$ cat src/rtl/c8_pkg.sv
// Shared types and constants for the c8 load/increment sequencer.
package c8_pkg;

  localparam int unsigned WIDTH_DEF = 8;

  typedef enum logic [1:0] {
    IDLE   = 2'd0,
    LOADED = 2'd1,
    RUN    = 2'd2
  } state_e;

  // Bit positions in the arbiter request/grant vectors match these values.
  typedef enum logic {
    SRC_B = 1'b0,
    SRC_A = 1'b1
  } src_e;

  function automatic src_e other_src(input src_e s);
    return (s == SRC_A) ? SRC_B : SRC_A;
  endfunction

endpackage

$ cat src/rtl/c8_rr_arb2.sv
// Two-way round-robin arbiter. The pointer only moves on a contested grant,
// so an uncontested winner does not lose priority it never had to use.
module c8_rr_arb2
  import c8_pkg::*;
(
  input  logic       clk,
  input  logic       rst,
  input  logic [1:0] req_i,
  input  logic       advance_i,
  output logic [1:0] gnt_o,
  output src_e       ptr_o
);

  src_e       ptr_q;
  src_e       ptr_d;
  logic [1:0] gnt;

  always_comb begin
    gnt   = 2'b00;
    ptr_d = ptr_q;
    if (advance_i) begin
      unique case (req_i)
        2'b10:   gnt = 2'b10;
        2'b01:   gnt = 2'b01;
        2'b11: begin
          gnt   = (ptr_q == SRC_A) ? 2'b10 : 2'b01;
          ptr_d = other_src(ptr_q);
        end
        default: gnt = 2'b00;
      endcase
    end
  end

  always_ff @(posedge clk) begin
    if (rst) begin
      ptr_q <= SRC_A;
    end else begin
      ptr_q <= ptr_d;
    end
  end

  assign gnt_o = gnt;
  assign ptr_o = ptr_q;

endmodule

$ cat src/rtl/c8_seq_ctrl.sv
// Load/start/increment sequencer for the c8 datapath: arbitrates two load
// sources, then counts under inc_en until wrap or abort.
module c8_seq_ctrl
  import c8_pkg::*;
#(
  parameter int unsigned WIDTH = WIDTH_DEF
) (
  input  logic             clk,
  input  logic             rst,
  input  logic             ld_a_req,
  input  logic [WIDTH-1:0] ld_a_val,
  input  logic             ld_b_req,
  input  logic [WIDTH-1:0] ld_b_val,
  input  logic             start,
  input  logic             inc_en,
  input  logic             abort,
  output logic             ld_a_gnt,
  output logic             ld_b_gnt,
  output logic [WIDTH-1:0] cnt,
  output logic             busy,
  output logic             done,
  output logic             cout,
  output logic             dp_q,
  output logic             dp_s
);

  state_e           state_q;
  logic [WIDTH-1:0] cnt_q;
  logic             a_gnt_q;
  logic             b_gnt_q;
  logic             done_q;
  logic             cout_q;
  logic             dp_s_q;

  logic [1:0]       arb_gnt;
  src_e             rr_ptr_unused;
  logic             arb_adv;

  // Arbitration only happens while idle; requests held into LOADED are dropped.
  assign arb_adv = (state_q == IDLE);

  c8_rr_arb2 u_arb (
    .clk       (clk),
    .rst       (rst),
    .req_i     ({ld_a_req, ld_b_req}),
    .advance_i (arb_adv),
    .gnt_o     (arb_gnt),
    .ptr_o     (rr_ptr_unused)
  );

  always_ff @(posedge clk) begin
    if (rst) begin
      state_q <= IDLE;
      cnt_q   <= '0;
      a_gnt_q <= 1'b0;
      b_gnt_q <= 1'b0;
      done_q  <= 1'b0;
      cout_q  <= 1'b0;
      dp_s_q  <= 1'b1;
    end else begin
      a_gnt_q <= 1'b0;
      b_gnt_q <= 1'b0;
      done_q  <= 1'b0;
      cout_q  <= 1'b0;
      unique case (state_q)
        IDLE: begin
          if (arb_gnt != 2'b00) begin
            cnt_q   <= arb_gnt[SRC_A] ? ld_a_val : ld_b_val;
            dp_s_q  <= arb_gnt[SRC_A];
            a_gnt_q <= arb_gnt[SRC_A];
            b_gnt_q <= arb_gnt[SRC_B];
            state_q <= LOADED;
          end
        end
        LOADED: begin
          if (abort) begin
            state_q <= IDLE;
          end else if (start) begin
            state_q <= RUN;
          end
        end
        RUN: begin
          // Abort wins even over a wrap: no increment and no pulses.
          if (abort) begin
            state_q <= IDLE;
          end else if (inc_en) begin
            cnt_q <= cnt_q + WIDTH'(1);
            if (&cnt_q) begin
              done_q  <= 1'b1;
              cout_q  <= 1'b1;
              state_q <= IDLE;
            end
          end
        end
        default: state_q <= IDLE;
      endcase
    end
  end

  assign ld_a_gnt = a_gnt_q;
  assign ld_b_gnt = b_gnt_q;
  assign cnt      = cnt_q;
  assign busy     = (state_q == LOADED) || (state_q == RUN);
  assign done     = done_q;
  assign cout     = cout_q;
  assign dp_s     = dp_s_q;
  assign dp_q     = (state_q == RUN) && inc_en && !abort;

endmodule

$ cat config.mk
export PLATFORM = asap7
export DESIGN_NAME = c8_seq_ctrl
export DESIGN_NICKNAME = d
export VERILOG_FILES = /design/src/rtl/c8_pkg.sv /design/src/rtl/c8_rr_arb2.sv /design/src/rtl/c8_seq_ctrl.sv
export SDC_FILE = /design/constraint.sdc
export NUM_CORES = 1
export LEC_CHECK = 0
export BUFFER_PORTS_ARGS = -buffer_cell BUFx2_ASAP7_75t_R
export CAP_MARGIN = 10
export CORE_MARGIN = 1.2
export CORE_UTILIZATION = 51
export CORNER = TC
export CTS_CLUSTER_SIZE = 24
export DETAILED_ROUTE_END_ITERATION = 7
export PLACE_DENSITY = 0.8
export SETUP_SLACK_MARGIN = 40.0
export SLEW_MARGIN = 30
export SYNTH_ARGS = -nofsm -noshare
export SYNTH_HDL_FRONTEND = slang
export SYNTH_SLANG_ARGS = --single-unit
$ cat constraint.sdc
# times in ps, capacitances in fF
create_clock -name clk -period 480 [get_ports clk]
set_input_delay 72 -clock clk [delete_from_list [all_inputs] [get_ports clk]]
set_output_delay 72 -clock clk [all_outputs]
set_load 3 [all_outputs]
# Word-level counts from Yosys, hierarchy flattened
# Index checks and enable logic that the tools add are counted.
[totals]
out_inout_bits = 15
elab_cells = 54
regBits = 15
in_bits = 23
[classes]
eq_ne = 11
reduce_logical = 14
n_bitwise = 4
muxes = 17
n_addsub = 1
[ops]
columns = ["operator", "n"]
rows = [
  ["2-to-1 mux 8 bit", 4],
  ["2-to-1 mux 2 bit", 8],
  ["one-hot mux 8 bit (2 select lines)", 1],
  ["one-hot mux 2 bit (3 select lines)", 2],
  ["!= test 3 bit, second input constant", 3],
  ["adder 8 x 1 -> 8 bit, second input constant", 1],
  ["AND reduction 4 bit", 2],
  ["AND reduction 8 bit", 1],
  ["== test 2 bit, second input constant", 3],
  ["== test 2 x 1 -> 1 bit, second input constant", 2],
  ["!= test 2 bit, second input constant", 2],
  ["NOT 1 bit", 4],
  ["AND reduction 2 bit", 2],
  ["nonzero test 2 bit", 2],
  ["OR reduction 4 bit", 1],
  ["OR reduction 3 bit", 1],
  ["logical AND 1 bit", 2],
  ["zero test 2 bit", 1],
  ["2-to-1 mux 1 bit", 2],
  ["!= test 2 x 1 -> 1 bit, second input constant", 1],
  ["zero test 1 bit", 1],
  ["logical OR 1 bit", 1],
]

# Longest topological paths before layout
# Gate-level depths: netlist of run 1.
[logic_depth]
ltp_word = 6
depth_mapped = 7
ltp_nobuf = 5

# Hierarchy
# From an unflattened synthesis of run 1, not the netlist that was laid out.
[unflattened]
cells_unflattened = 136
area_unflattened_um2 = 15.615
[modules_own_cells]
columns = ["mod", "area_per_inst_um2", "seq_area_each_um2", "cells_each", "instances"]
rows = [
  ["c8_seq_ctrl", 14.609, 4.082, 127, 1],
  ["c8_rr_arb2", 1.006, 0.292, 9, 1],
]

# Least setup slack after synthesis of run 1
# Ideal clock, no wire load.
[synth_timing]
path_type = "reg-to-reg"
startpoint = "reg cnt_q[1] (netlist: cnt[1])"
endpoint = "reg cnt_q[6] (netlist: cnt[6])"
slack_ps = 227.8
arrival_ps = 245.5
path_buffers = 0
required_ps = 473.2
path_stages_with_launch = 6
period_less_slack_ps = 252.2
setup_time_ps = 6.8
cell_sequence = "DFFHQNx1 > OR5x1 > OR3x1 > AND2x2 > OR3x1 > OA211x2"
[synth_via]
elab_chain_cells = 4
[synth_rtl]
columns = ["item", "line_no", "source"]
rows = [
  ["start, declared", "c8_seq_ctrl.sv:28", "logic [WIDTH-1:0] cnt_q;"],
  ["start signal, assigned", "c8_seq_ctrl.sv:68", "cnt_q <= arb_gnt[SRC_A] ? ld_a_val : ld_b_val;"],
  ["start signal, assigned", "c8_seq_ctrl.sv:87", "cnt_q <= cnt_q + WIDTH'(1);"],
  ["adder 8 x 1 -> 8 bit", "c8_seq_ctrl.sv:87", ""],
  ["2-to-1 mux 8 bit", "c8_seq_ctrl.sv:86", "end else if (inc_en) begin"],
  ["2-to-1 mux 8 bit", "c8_seq_ctrl.sv:84", "if (abort) begin"],
  ["one-hot mux 8 bit (2 select lines)", "c8_seq_ctrl.sv:65", "unique case (state_q)"],
]
# Every way passes these cells. The select of a mux whose other input is x is not followed.
# A chain may end at the register's enable or synchronous reset.

# Final worst setup path of run 1
[layout_timing]
startpoint = "reg state_q[1]"
endpoint = "out busy"
[layout_via]
elab_chain_cells = 2
elab_cells_between_ends = 3
classes_between = "2 x eq/ne; 1 x reduce/logical"
[layout_rtl]
columns = ["item", "line_no", "source"]
rows = [
  ["start, declared", "c8_seq_ctrl.sv:27", "state_e state_q;"],
  ["start signal, assigned", "c8_seq_ctrl.sv:53", "state_q <= IDLE;"],
  ["start signal, assigned", "c8_seq_ctrl.sv:72", "state_q <= LOADED;"],
  ["start signal, assigned", "c8_seq_ctrl.sv:77", "state_q <= IDLE;"],
  ["== test 2 x 1 -> 1 bit / == test 2 bit (equally long branches)", "c8_seq_ctrl.sv:103", "assign busy = (state_q == LOADED) || (state_q == RUN);"],
  ["logical OR 1 bit *", "c8_seq_ctrl.sv:103", ""],
  ["end, declared", "c8_seq_ctrl.sv:20", "output logic busy,"],
]
# Mark *: on every way between the ends. The rest lies on a longest branch, timed or not.

==> flow_summary.json, run 1 <==
{
  "status": "finished clean",
  "crit_start": "state_q[1]",
  "grt_max_degree": 14,
  "dp_hpwl_um": 270.3,
  "antenna_cells": 0,
  "ir_drop_mv": 3.103,
  "cts.sinks": 15,
  "rr_startpoint": "state_q[1]",
  "path_clk_slew_ps": 30,
  "whs_path_depth": 2,
  "clock_skew_ps": 3.541,
  "cts_buffer_depth": 2,
  "path_delay_family": "flip-flops",
  "path_common_cell": "NAND2x1",
  "crit_end": "busy",
  "ios": 38,
  "die_w_um": 7.881,
  "coreArea_sq_um": 27.70,
  "vias_per_cell": 6.341,
  "htree_num_levels": 1,
  "layout_min_cycle_time_ps": 336.8,
  "drc": 0,
  "grt_overflow": 0,
  "grt_usage_pct": 6.701,
  "setup_viol": 0,
  "gp_congestion": 0.5076,
  "syn_to_final_growth_pct": 22.83,
  "ys_async_sr_fraction_pct": 0,
  "dp.cells": 201,
  "yosysTopAreaCell": "DFFHQNx1",
  "slowest_delay_ps": 88,
  "cts_resized": 0,
  "syn_nets": 157,
  "grt_pass1_wl_um": 524,
  "path_cells": "INVx1, NAND2x1, NAND2x1, BUFx2",
  "critPathArrivalTime_ps": 265,
  "synthCells": 134,
  "synth_most_common_cell": "INVx1",
  "maxSlewHeadroom_pct": 70.95,
  "clock_latency_ps": 45,
  "syn_area_per_cell_sq_um": 0.1144,
  "holdWs_ps": 57.75,
  "rsz0062_at_grt": "no",
  "worst_slew_pin_slew_ps": 92.96,
  "ys_ff_latch": 15,
  "instances_no_fill": 205,
  "cts_hold_buf": 0,
  "drt_wl_total_um": 329,
  "start_kind": "flop",
  "max_freq_ghz": 2.969,
  "fin_setup_tns_ps": 0,
  "ys_types": 27,
  "synth_area_sq_um": 15.32,
  "cts-root-buf": "BUFx2",
  "worst-path-stages": 4,
  "p_leak_nw": 15.51,
  "numPortBuffers": 37,
  "path_class": "reg -> out",
  "power_density_mw_per_mm2": 5974,
  "synth_warnings": 1,
  "final.period_utilization_pct": 70.16,
  "grt_pass1_vias": 1261,
  "wire_per_inst_um": 1.605,
  "worstPathMaxFanout": 11,
  "postCtsSetupRepairBufs": 0,
  "yosysSeqAreaShare_pct": 28.54,
  "slew_violations": 0,
  "maxCapViolations": 0,
  "hp-class": "in -> reg",
  "nNetsFinal": 191,
  "synthFlopType": "DFFHQNx1",
  "drtIter0Drc": 19,
  "setup_ws_ps": 143.2,
  "yosys.area.top_type_share_pct": 28.54,
  "tritoncts": "built",
  "initial_utilization_pct": 55.32,
  "die-area_sq_um": 62.11,
  "numCtsBuffers": 3,
  "drtPass1Iterations": 2,
  "timing.rr.end": "cnt[7]",
  "critPathBufInv": 2,
  "pre_cts_ws_ps": 195.1,
  "vias": 1300,
  "rows": 19,
  "ant_nets": 0,
  "fill_cells": 170,
  "fp.dieH_um": 7.881,
  "final_hold_viol_count": 0,
  "reg2reg_slack_ps": 204,
  "cp.required_ps": 408,
  "synth_common_cells": "INVx1 (20), DFFHQNx1 (15), AO21x1 (14)",
  "drive_gt1_share_pct": 37.72,
  "crit_slowest_cell": "DFFHQNx1",
  "r2r_cells": 5,
  "synth_area_leaders": "DFFHQNx1 (29%), AO21x1 (8.0%), AND3x1 (6.9%), OA21x2 (6.0%), INVx1 (5.7%)",
  "cp-end-kind": "primary output"
}
-- layout by cell type, fill, tap and decap left out --
master / Yosys / layout
NOR2x1: 7 / 7
AO21x1: 14 / 14
AOI21x1: 7 / 7
OA211x2: 4 / 4
AND3x4: 1 / 1
AND2x2: 2 / 2
OA21x2: 9 / 9
AOI211x1: 3 / 3
AND3x1: 12 / 12
OR2x2: 2 / 2
BUFx2: 4 / 40
AND2x6: 1 / 1
DFFHQNx1: 15 / 15
NAND2x1: 8 / 8
OR4x2: 1 / 1
AO221x1: 1 / 1
OR5x1: 2 / 2
OA33x2: 1 / 1
OR3x1: 9 / 9
XOR2x2: 1 / 1
OAI21x1: 3 / 3
BUFx10: 0 / 1
NAND3x1: 1 / 1
INVx1: 20 / 20
AND4x1: 2 / 2
-- registers in the layout, summed over array words and instances (netlist names) --
| signal | cells |
|---|---|
| u_arb.ptr_o | 1 |
| ld_a_gnt | 1 |
| ld_b_gnt | 1 |
| cout | 1 |
| cnt | 8 |
| state_q | 2 |
| dp_s | 1 |
-- routing by layer --
| metal | track usage, % | vias up | wire [um] |
|---|---|---|---|
| M1 | - | 528 | - |
| M2 | 13.34 | 655 | 112 |
| M3 | 13.05 | 91 | 152 |
| M4 | 3.719 | 26 | 40 |
| M5 | 2.825 | 0 | 24 |
| M6 | 0 | 0 | 0 |
| M7 | 0 | - | 0 |
-- stage by stage --
stage / power, mW / area [sq um] / util [%]
after floorplan: 0.07788 / 15.32 / -
after global placement: 0.08550 / 18.40 / 66.42
after detailed placement: 0.08595 / 18.40 / 66.42
after CTS: 0.1128 / 18.82 / 67.95
after global routing: 0.1161 / 18.82 / 67.95
final: 0.1125 / 18.82 / 67.95
-- cells by family (layout without fill, tap and decap cells) --
group / count (synthesis) / in the layout / synth area share (%)
xor gates and xnor gates: 1 / 1 / 1.047
and+or+nand+nor: 48 / 48 / 29.97
buffers and inverters: 28 / 61 / 10.47
AOI/OAI and AO/OA: 42 / 42 / 29.97
DFF: 15 / 15 / 28.54
-- power breakdown --
| group | internal (mW) | switching, mW |
|---|---|---|
| Clock | 0.0151 | 0.0129 |
| Sequential | 0.0421 | 0.00447 |
| Combinational | 0.0181 | 0.0197 |
| Total | 0.0753 | 0.0371 |
-- worst min path at each step --
stage                      start     end
after floorplan           cnt[7]  cnt[7]
after detailed placement  cnt[7]  cnt[7]
final                        rst  cnt[5]
after global routing         rst  cnt[5]
after CTS                    rst  cnt[5]
after global placement    cnt[7]  cnt[7]
-- layout make-up --
type	instances	area [sq um]	share of cell area, %
multi-input combinational	91	9.346	49.65
clock buffer	4	0.4228	2.246
inverter	20	0.8748	4.648
sequential	15	4.374	23.24
timing repair buffer	37	2.697	14.33
tap	38	1.108	5.887
Note: power is estimated with default switching activity, not from simulation.
==> inputs of run 2 (changes only) <==
--- a/config.mk
+++ b/config.mk
@@ -8,11 +8,11 @@
 export BUFFER_PORTS_ARGS = -buffer_cell BUFx2_ASAP7_75t_R
 export CAP_MARGIN = 10
 export CORE_MARGIN = 1.2
-export CORE_UTILIZATION = 51
+export CORE_UTILIZATION = 46
 export CORNER = TC
 export CTS_CLUSTER_SIZE = 24
 export DETAILED_ROUTE_END_ITERATION = 7
-export PLACE_DENSITY = 0.8
+export PLACE_DENSITY = 0.76
 export SETUP_SLACK_MARGIN = 40.0
 export SLEW_MARGIN = 30
 export SYNTH_ARGS = -nofsm -noshare
==> constraint.sdc (replaced) <==
# times in ps, capacitances in fF
create_clock -name clk -period 290 [get_ports clk]
set_input_delay 43.5 -clock clk [delete_from_list [all_inputs] [get_ports clk]]
set_output_delay 43.5 -clock clk [all_outputs]
set_load 3 [all_outputs]
==> run 2 against run 1 <==
First-iteration DRC count increased by 42%. Global-route usage fell by 0.11 points. Clock power is 24% higher. Critical path depth stayed put. Combinational power rose by 100%. Routed wire length increased by 11%. Setup slack got worse by 110 ps. Cell count rose by 8.3%. Sequential power grew 59%. Clock skew down 0.20 ps. Die area rose by 7.5%. Sequential share of layout area down 1.7 points. Largest cell class unchanged. Highest routed layer unchanged.
==> flow_summary.json, run 2 (same netlist as run 1, synthesis figures left out) <==
{
  "status": "finished clean",
  "hold_start": "rst",
  "final.period_utilization_pct": 88.02,
  "path_clk_slew_ps": 29,
  "ios": 38,
  "p_leak_nw": 17.96,
  "grt_usage_pct": 6.588,
  "cts_hold_buf": 0,
  "wl_m3_um": 168,
  "top_usage_layer": "M2",
  "rr_startpoint": "cnt[4]",
  "dp_hpwl_um": 275.4,
  "m4_length_um": 41,
  "cp.required_ps": 247,
  "ant_nets": 0,
  "path_delay_family": "flip-flops",
  "critPathBufInv": 2,
  "coreArea_sq_um": 30.91,
  "drtPass1Iterations": 2,
  "tritoncts": "built",
  "cts-root-buf": "BUFx2",
  "slew_violations": 0,
  "dp.cells": 208,
  "gp_congestion": 0.5184,
  "nNetsFinal": 206,
  "power_density_mw_per_mm2": 9078,
  "syn_to_final_growth_pct": 32.73,
  "setup_viol": 0,
  "start_kind": "flop",
  "path_class": "reg -> out",
  "r2r_cells": 5,
  "fin_util_pct": 65.80,
  "antenna_cells": 0,
  "wirelength_m2_um": 126,
  "initial_utilization_pct": 49.58,
  "vias": 1407,
  "worst_slew_pin_slew_ps": 72.52,
  "rows": 20,
  "cts.sinks": 15,
  "grt_pass1_vias": 1355,
  "vias_per_cell": 6.338,
  "drt_wl_total_um": 365,
  "grt_util_m4_pct": 3.192,
  "reg2reg_slack_ps": 49,
  "largest_register_ffs": 8,
  "numCtsBuffers": 3,
  "final_hold_viol_count": 0,
  "crit_start": "state_q[0]",
  "worstPathMaxFanout": 3,
  "whs_path_depth": 2,
  "m3_usage_pct": 12.80,
  "wire_per_inst_um": 1.644,
  "grt_overflow": 0,
  "path_common_cell": "BUFx3",
  "min_to": "cnt[5]",
  "instances_no_fill": 222,
  "timing.rr.end": "cnt[6]",
  "drive_gt1_share_pct": 46.15,
  "rsz0062_at_grt": "yes",
  "critPathArrivalTime_ps": 212,
  "maxSlewHeadroom_pct": 77.34,
  "crit_slowest_cell": "DFFHQNx1",
  "grt_use_m2_pct": 12.92,
  "final_cell_mix": "BUFx2 (40), INVx1 (19), BUFx3 (16)",
  "grt_max_degree": 14,
  "drc": 0,
  "layout_min_cycle_time_ps": 255.2,
  "htree_num_levels": 1,
  "max_freq_ghz": 3.918,
  "die_w_um": 8.171,
  "fin_setup_tns_ps": 0,
  "fill_cells": 178,
  "fp.dieH_um": 8.171,
  "drtIter0Drc": 27,
  "clock_latency_ps": 44,
  "cts_buffer_depth": 2,
  "grt_pass1_wl_um": 571,
  "path_cells": "BUFx3, AND2x6, AND3x1, BUFx3",
  "slowest_delay_ps": 66,
  "final_common_cell": "BUFx2",
  "die-area_sq_um": 66.77,
  "hp-class": "in -> reg",
  "ir_drop_mv": 5.594,
  "cp-end-kind": "primary output",
  "numPortBuffers": 37,
  "clock_skew_ps": 3.337,
  "maxCapViolations": 0
}
-- run 2: final cells by class --
type                            count  area, sq um  share of cell area [%]
Multi-Input combinational cell     91        9.594                   47.17
Sequential cell                    15        4.374                   21.51
Timing Repair Buffer               52        4.024                   19.78
Tap cell                           40        1.166                   5.735
Inverter                           20       0.8894                   4.373
Clock buffer                        4       0.2916                   1.434
-- run 2: repair_timing --
action / 4_1_cts / 5_1_grt
setup buffers: 7 / 3
endpoints found under the setup margin: 6 / 3
pin swaps: 2 / 2
resized for setup: 6 / 1
-- run 2: metrics by stage --
| stage | instance area, sq um | hold WS, ps | setup WS (ps) | power (mW) |
|---|---|---|---|---|
| after global routing | 20.34 | 29.26 | 27.37 | 0.1902 |
| after CTS | 20.06 | 29.92 | 35.95 | 0.1820 |
| after floorplan | 15.32 | 58.80 | 37.77 | 0.1289 |
| after global placement | 18.90 | 64.34 | 31.52 | 0.1450 |
| final | 20.34 | 29.19 | 34.75 | 0.1846 |
| after detailed placement | 18.90 | 64.45 | 28.19 | 0.1455 |
-- run 2: routing by layer --
metal	share of wire, %	up-vias
M1	-	558
M2	35	728
M3	46	94
M4	11	27
M5	7.9	0
M6	0	0
M7	0	-
-- run 2: how the worst max path moves through the flow --
stage	endpoint	slack, ps	depth (start not counted)
floorplan	cnt[6]	38	5
global placement	cnt[6]	32	5
detailed placement	cnt[6]	28	5
CTS	dp_q	36	4
global route	dp_q	27	4
finish	dp_q	35	4
-- run 2: power by group --
part,internal [mW],switching [mW]
registers,0.0696,0.00433
clock network,0.0141,0.0208
logic,0.0371,0.0387
total,0.121,0.0638
-- run 2: worst register-to-register path, stage delays in order, from the launching register on --
cell and delay, ps:
DFFHQNx1 59, OR5x1 55, OR3x1 40, AND2x2 24, OR3x1 28, OA211x2 37
==> inputs of run 3 (changes only) <==
--- a/config.mk
+++ b/config.mk
@@ -8,11 +8,12 @@
 export BUFFER_PORTS_ARGS = -buffer_cell BUFx2_ASAP7_75t_R
 export CAP_MARGIN = 10
 export CORE_MARGIN = 1.2
-export CORE_UTILIZATION = 46
+export CORE_UTILIZATION = 48
 export CORNER = TC
+export CTS_BUF_LIST = BUFx4_ASAP7_75t_R
 export CTS_CLUSTER_SIZE = 24
 export DETAILED_ROUTE_END_ITERATION = 7
-export PLACE_DENSITY = 0.76
+export PLACE_DENSITY = 0.79
 export SETUP_SLACK_MARGIN = 40.0
 export SLEW_MARGIN = 30
 export SYNTH_ARGS = -nofsm -noshare
==> run 3 against run 2 <==
First-iteration DRC count shrank 52%. Sequential power grew 0.8%. Clock power grew 18%. Sequential share of layout area grew 0.24 points. Flip-flop and latch count is the same. Total power grew 2.7%. Critical path depth is the same. Non-clock buffer count shrank 2. Worst hold slack lost 2.8 ps. Cell count shrank 0.90%. Setup slack lost 6.2 ps.
==> flow_summary.json, run 3 (same netlist as run 1, synthesis figures left out) <==
{
  "status": "finished clean",
  "ios": 38,
  "seqPwrFrac_pct": 39.3,
  "die_w_um": 8.050,
  "grt_pass1_wl_um": 589,
  "nNetsFinal": 204,
  "critPathArrivalTime_ps": 218,
  "drtIter0Drc": 13,
  "highest_layer": "M5",
  "cp-end-kind": "primary output",
  "gp_congestion": 0.5046,
  "syn_to_final_growth_pct": 31.68,
  "die-area_sq_um": 64.80,
  "final_common_cell": "BUFx2",
  "internal_power_uw": 125.8,
  "cts_buffer_depth": 2,
  "power_frac_comb_pct": 39.1,
  "grt_max_degree": 14,
  "start_kind": "flop",
  "fill_cells": 166,
  "p_clk_share_pct": 21.6,
  "power_density_mw_per_mm2": 9398,
  "drtPass1Iterations": 2,
  "ir_drop_mv": 5.045,
  "p_sw_share_pct": 33.66,
  "holdWs_ps": 26.43,
  "numCtsBuffers": 3,
  "power.total_uw": 189.6,
  "clock_skew_ps": 1.978,
  "final_hold_viol_count": 0,
  "cts-root-buf": "BUFx4",
  "grt_usage_pct": 6.817,
  "path_class": "reg -> out",
  "initial_utilization_pct": 51.02,
  "rsz0062_at_grt": "yes",
  "worst_slew_pin_slew_ps": 71.09,
  "slew_violations": 0,
  "wl_m3_um": 177,
  "maxSlewHeadroom_pct": 77.79,
  "tritoncts": "built",
  "numPortBuffers": 37,
  "fp.dieH_um": 8.050,
  "antenna_cells": 0,
  "switchingPower_uw": 63.83,
  "coreArea_sq_um": 30.03,
  "layout_min_cycle_time_ps": 261.5,
  "htree_num_levels": 1,
  "wire_per_inst_um": 1.627,
  "vias_per_cell": 6.291,
  "worstPathMaxFanout": 4,
  "fin_area_sq_um": 20.18,
  "m4_length_um": 41,
  "drive_gt1_share_pct": 45.00,
  "grt_overflow": 0,
  "cts.sinks": 15,
  "largest_register_ffs": 8,
  "grt_pass1_vias": 1392,
  "p_leak_nw": 17.77,
  "cp.required_ps": 247,
  "hp-class": "in -> reg",
  "path_clk_slew_ps": 20,
  "vias": 1384,
  "drc": 0,
  "placed_cell_area_sq_um": 18.90,
  "ant_nets": 0,
  "clock_latency_ps": 50,
  "rows": 20,
  "dp_hpwl_um": 275.4,
  "final_cell_mix": "BUFx2 (36), INVx1 (19), DFFHQNx1 (14)",
  "setup_viol": 0,
  "maxCapViolations": 0,
  "wirelength_m2_um": 115,
  "drt_wl_total_um": 358,
  "final.period_utilization_pct": 90.17,
  "fin_setup_tns_ps": 0,
  "max_freq_ghz": 3.824
}
run 3: layout make-up:
type	instances	area (sq um)	area share, %
Clock inverter	1	0.05832	0.2890
Multi-Input combinational cell	91	9.477	46.97
Tap cell	40	1.166	5.780
Clock buffer	3	0.3062	1.517
Inverter	20	0.9040	4.480
Timing Repair Buffer	50	3.878	19.22
Sequential cell	15	4.389	21.75
run 3: worst paths after layout:
check                                start  endpoint  slack, ps  cells past startpoint
worst max-delay path            state_q[1]      dp_q         29                      4
worst min-delay path                   rst    cnt[5]         26                      2
worst max register to register  state_q[0]    cnt[6]         33                      7
worst min register to register      cnt[7]    cnt[7]         65                      1
run 3: repair_timing:
| action | CTS | global route |
|---|---|---|
| pin swaps | 3 | 2 |
| hold buffers | 0 | 0 |
| gates resized for setup | 7 | 1 |
| endpoints found under the setup margin | 10 | 9 |
| cloned | 0 | 0 |
| setup buffers | 7 | 1 |
run 3: critical path: stages, from the launching register on:
cell and delay (ps):
DFFHQNx2 73, INVx3 18, AND2x6 25, AND3x1 28, BUFx3 23
run 3: per-layer routing:
| layer | vias up | global-route usage (%) |
|---|---|---|
| M7 | - | 0 |
| M6 | 0 | 0 |
| M5 | 0 | 3.048 |
| M4 | 27 | 2.852 |
| M3 | 110 | 14.52 |
| M2 | 693 | 12.69 |
| M1 | 554 | - |
run 3: per-stage QoR:
| stage | instances | setup slack, ps | util, % |
|---|---|---|---|
| after CTS | 219 | 30.73 | 66.80 |
| after detailed placement | 208 | 16.23 | 62.91 |
| final | 220 | 28.51 | 67.18 |
| after floorplan | 134 | 37.77 | - |
| after global routing | 220 | 24.10 | 67.18 |
| after global placement | 208 | 20.62 | 62.91 |
run 3: power groups by stage:
stage | Combinational, mW | Sequential [mW] | Clock, mW
2_1_floorplan | 0.0516 | 0.0773 | 0
3_3_place_gp | 0.0676 | 0.0774 | 0
3_5_place_dp | 0.0681 | 0.0777 | 0
4_1_cts | 0.0732 | 0.0746 | 0.0406
5_1_grt | 0.0778 | 0.0748 | 0.0426
6_report | 0.0741 | 0.0746 | 0.0409
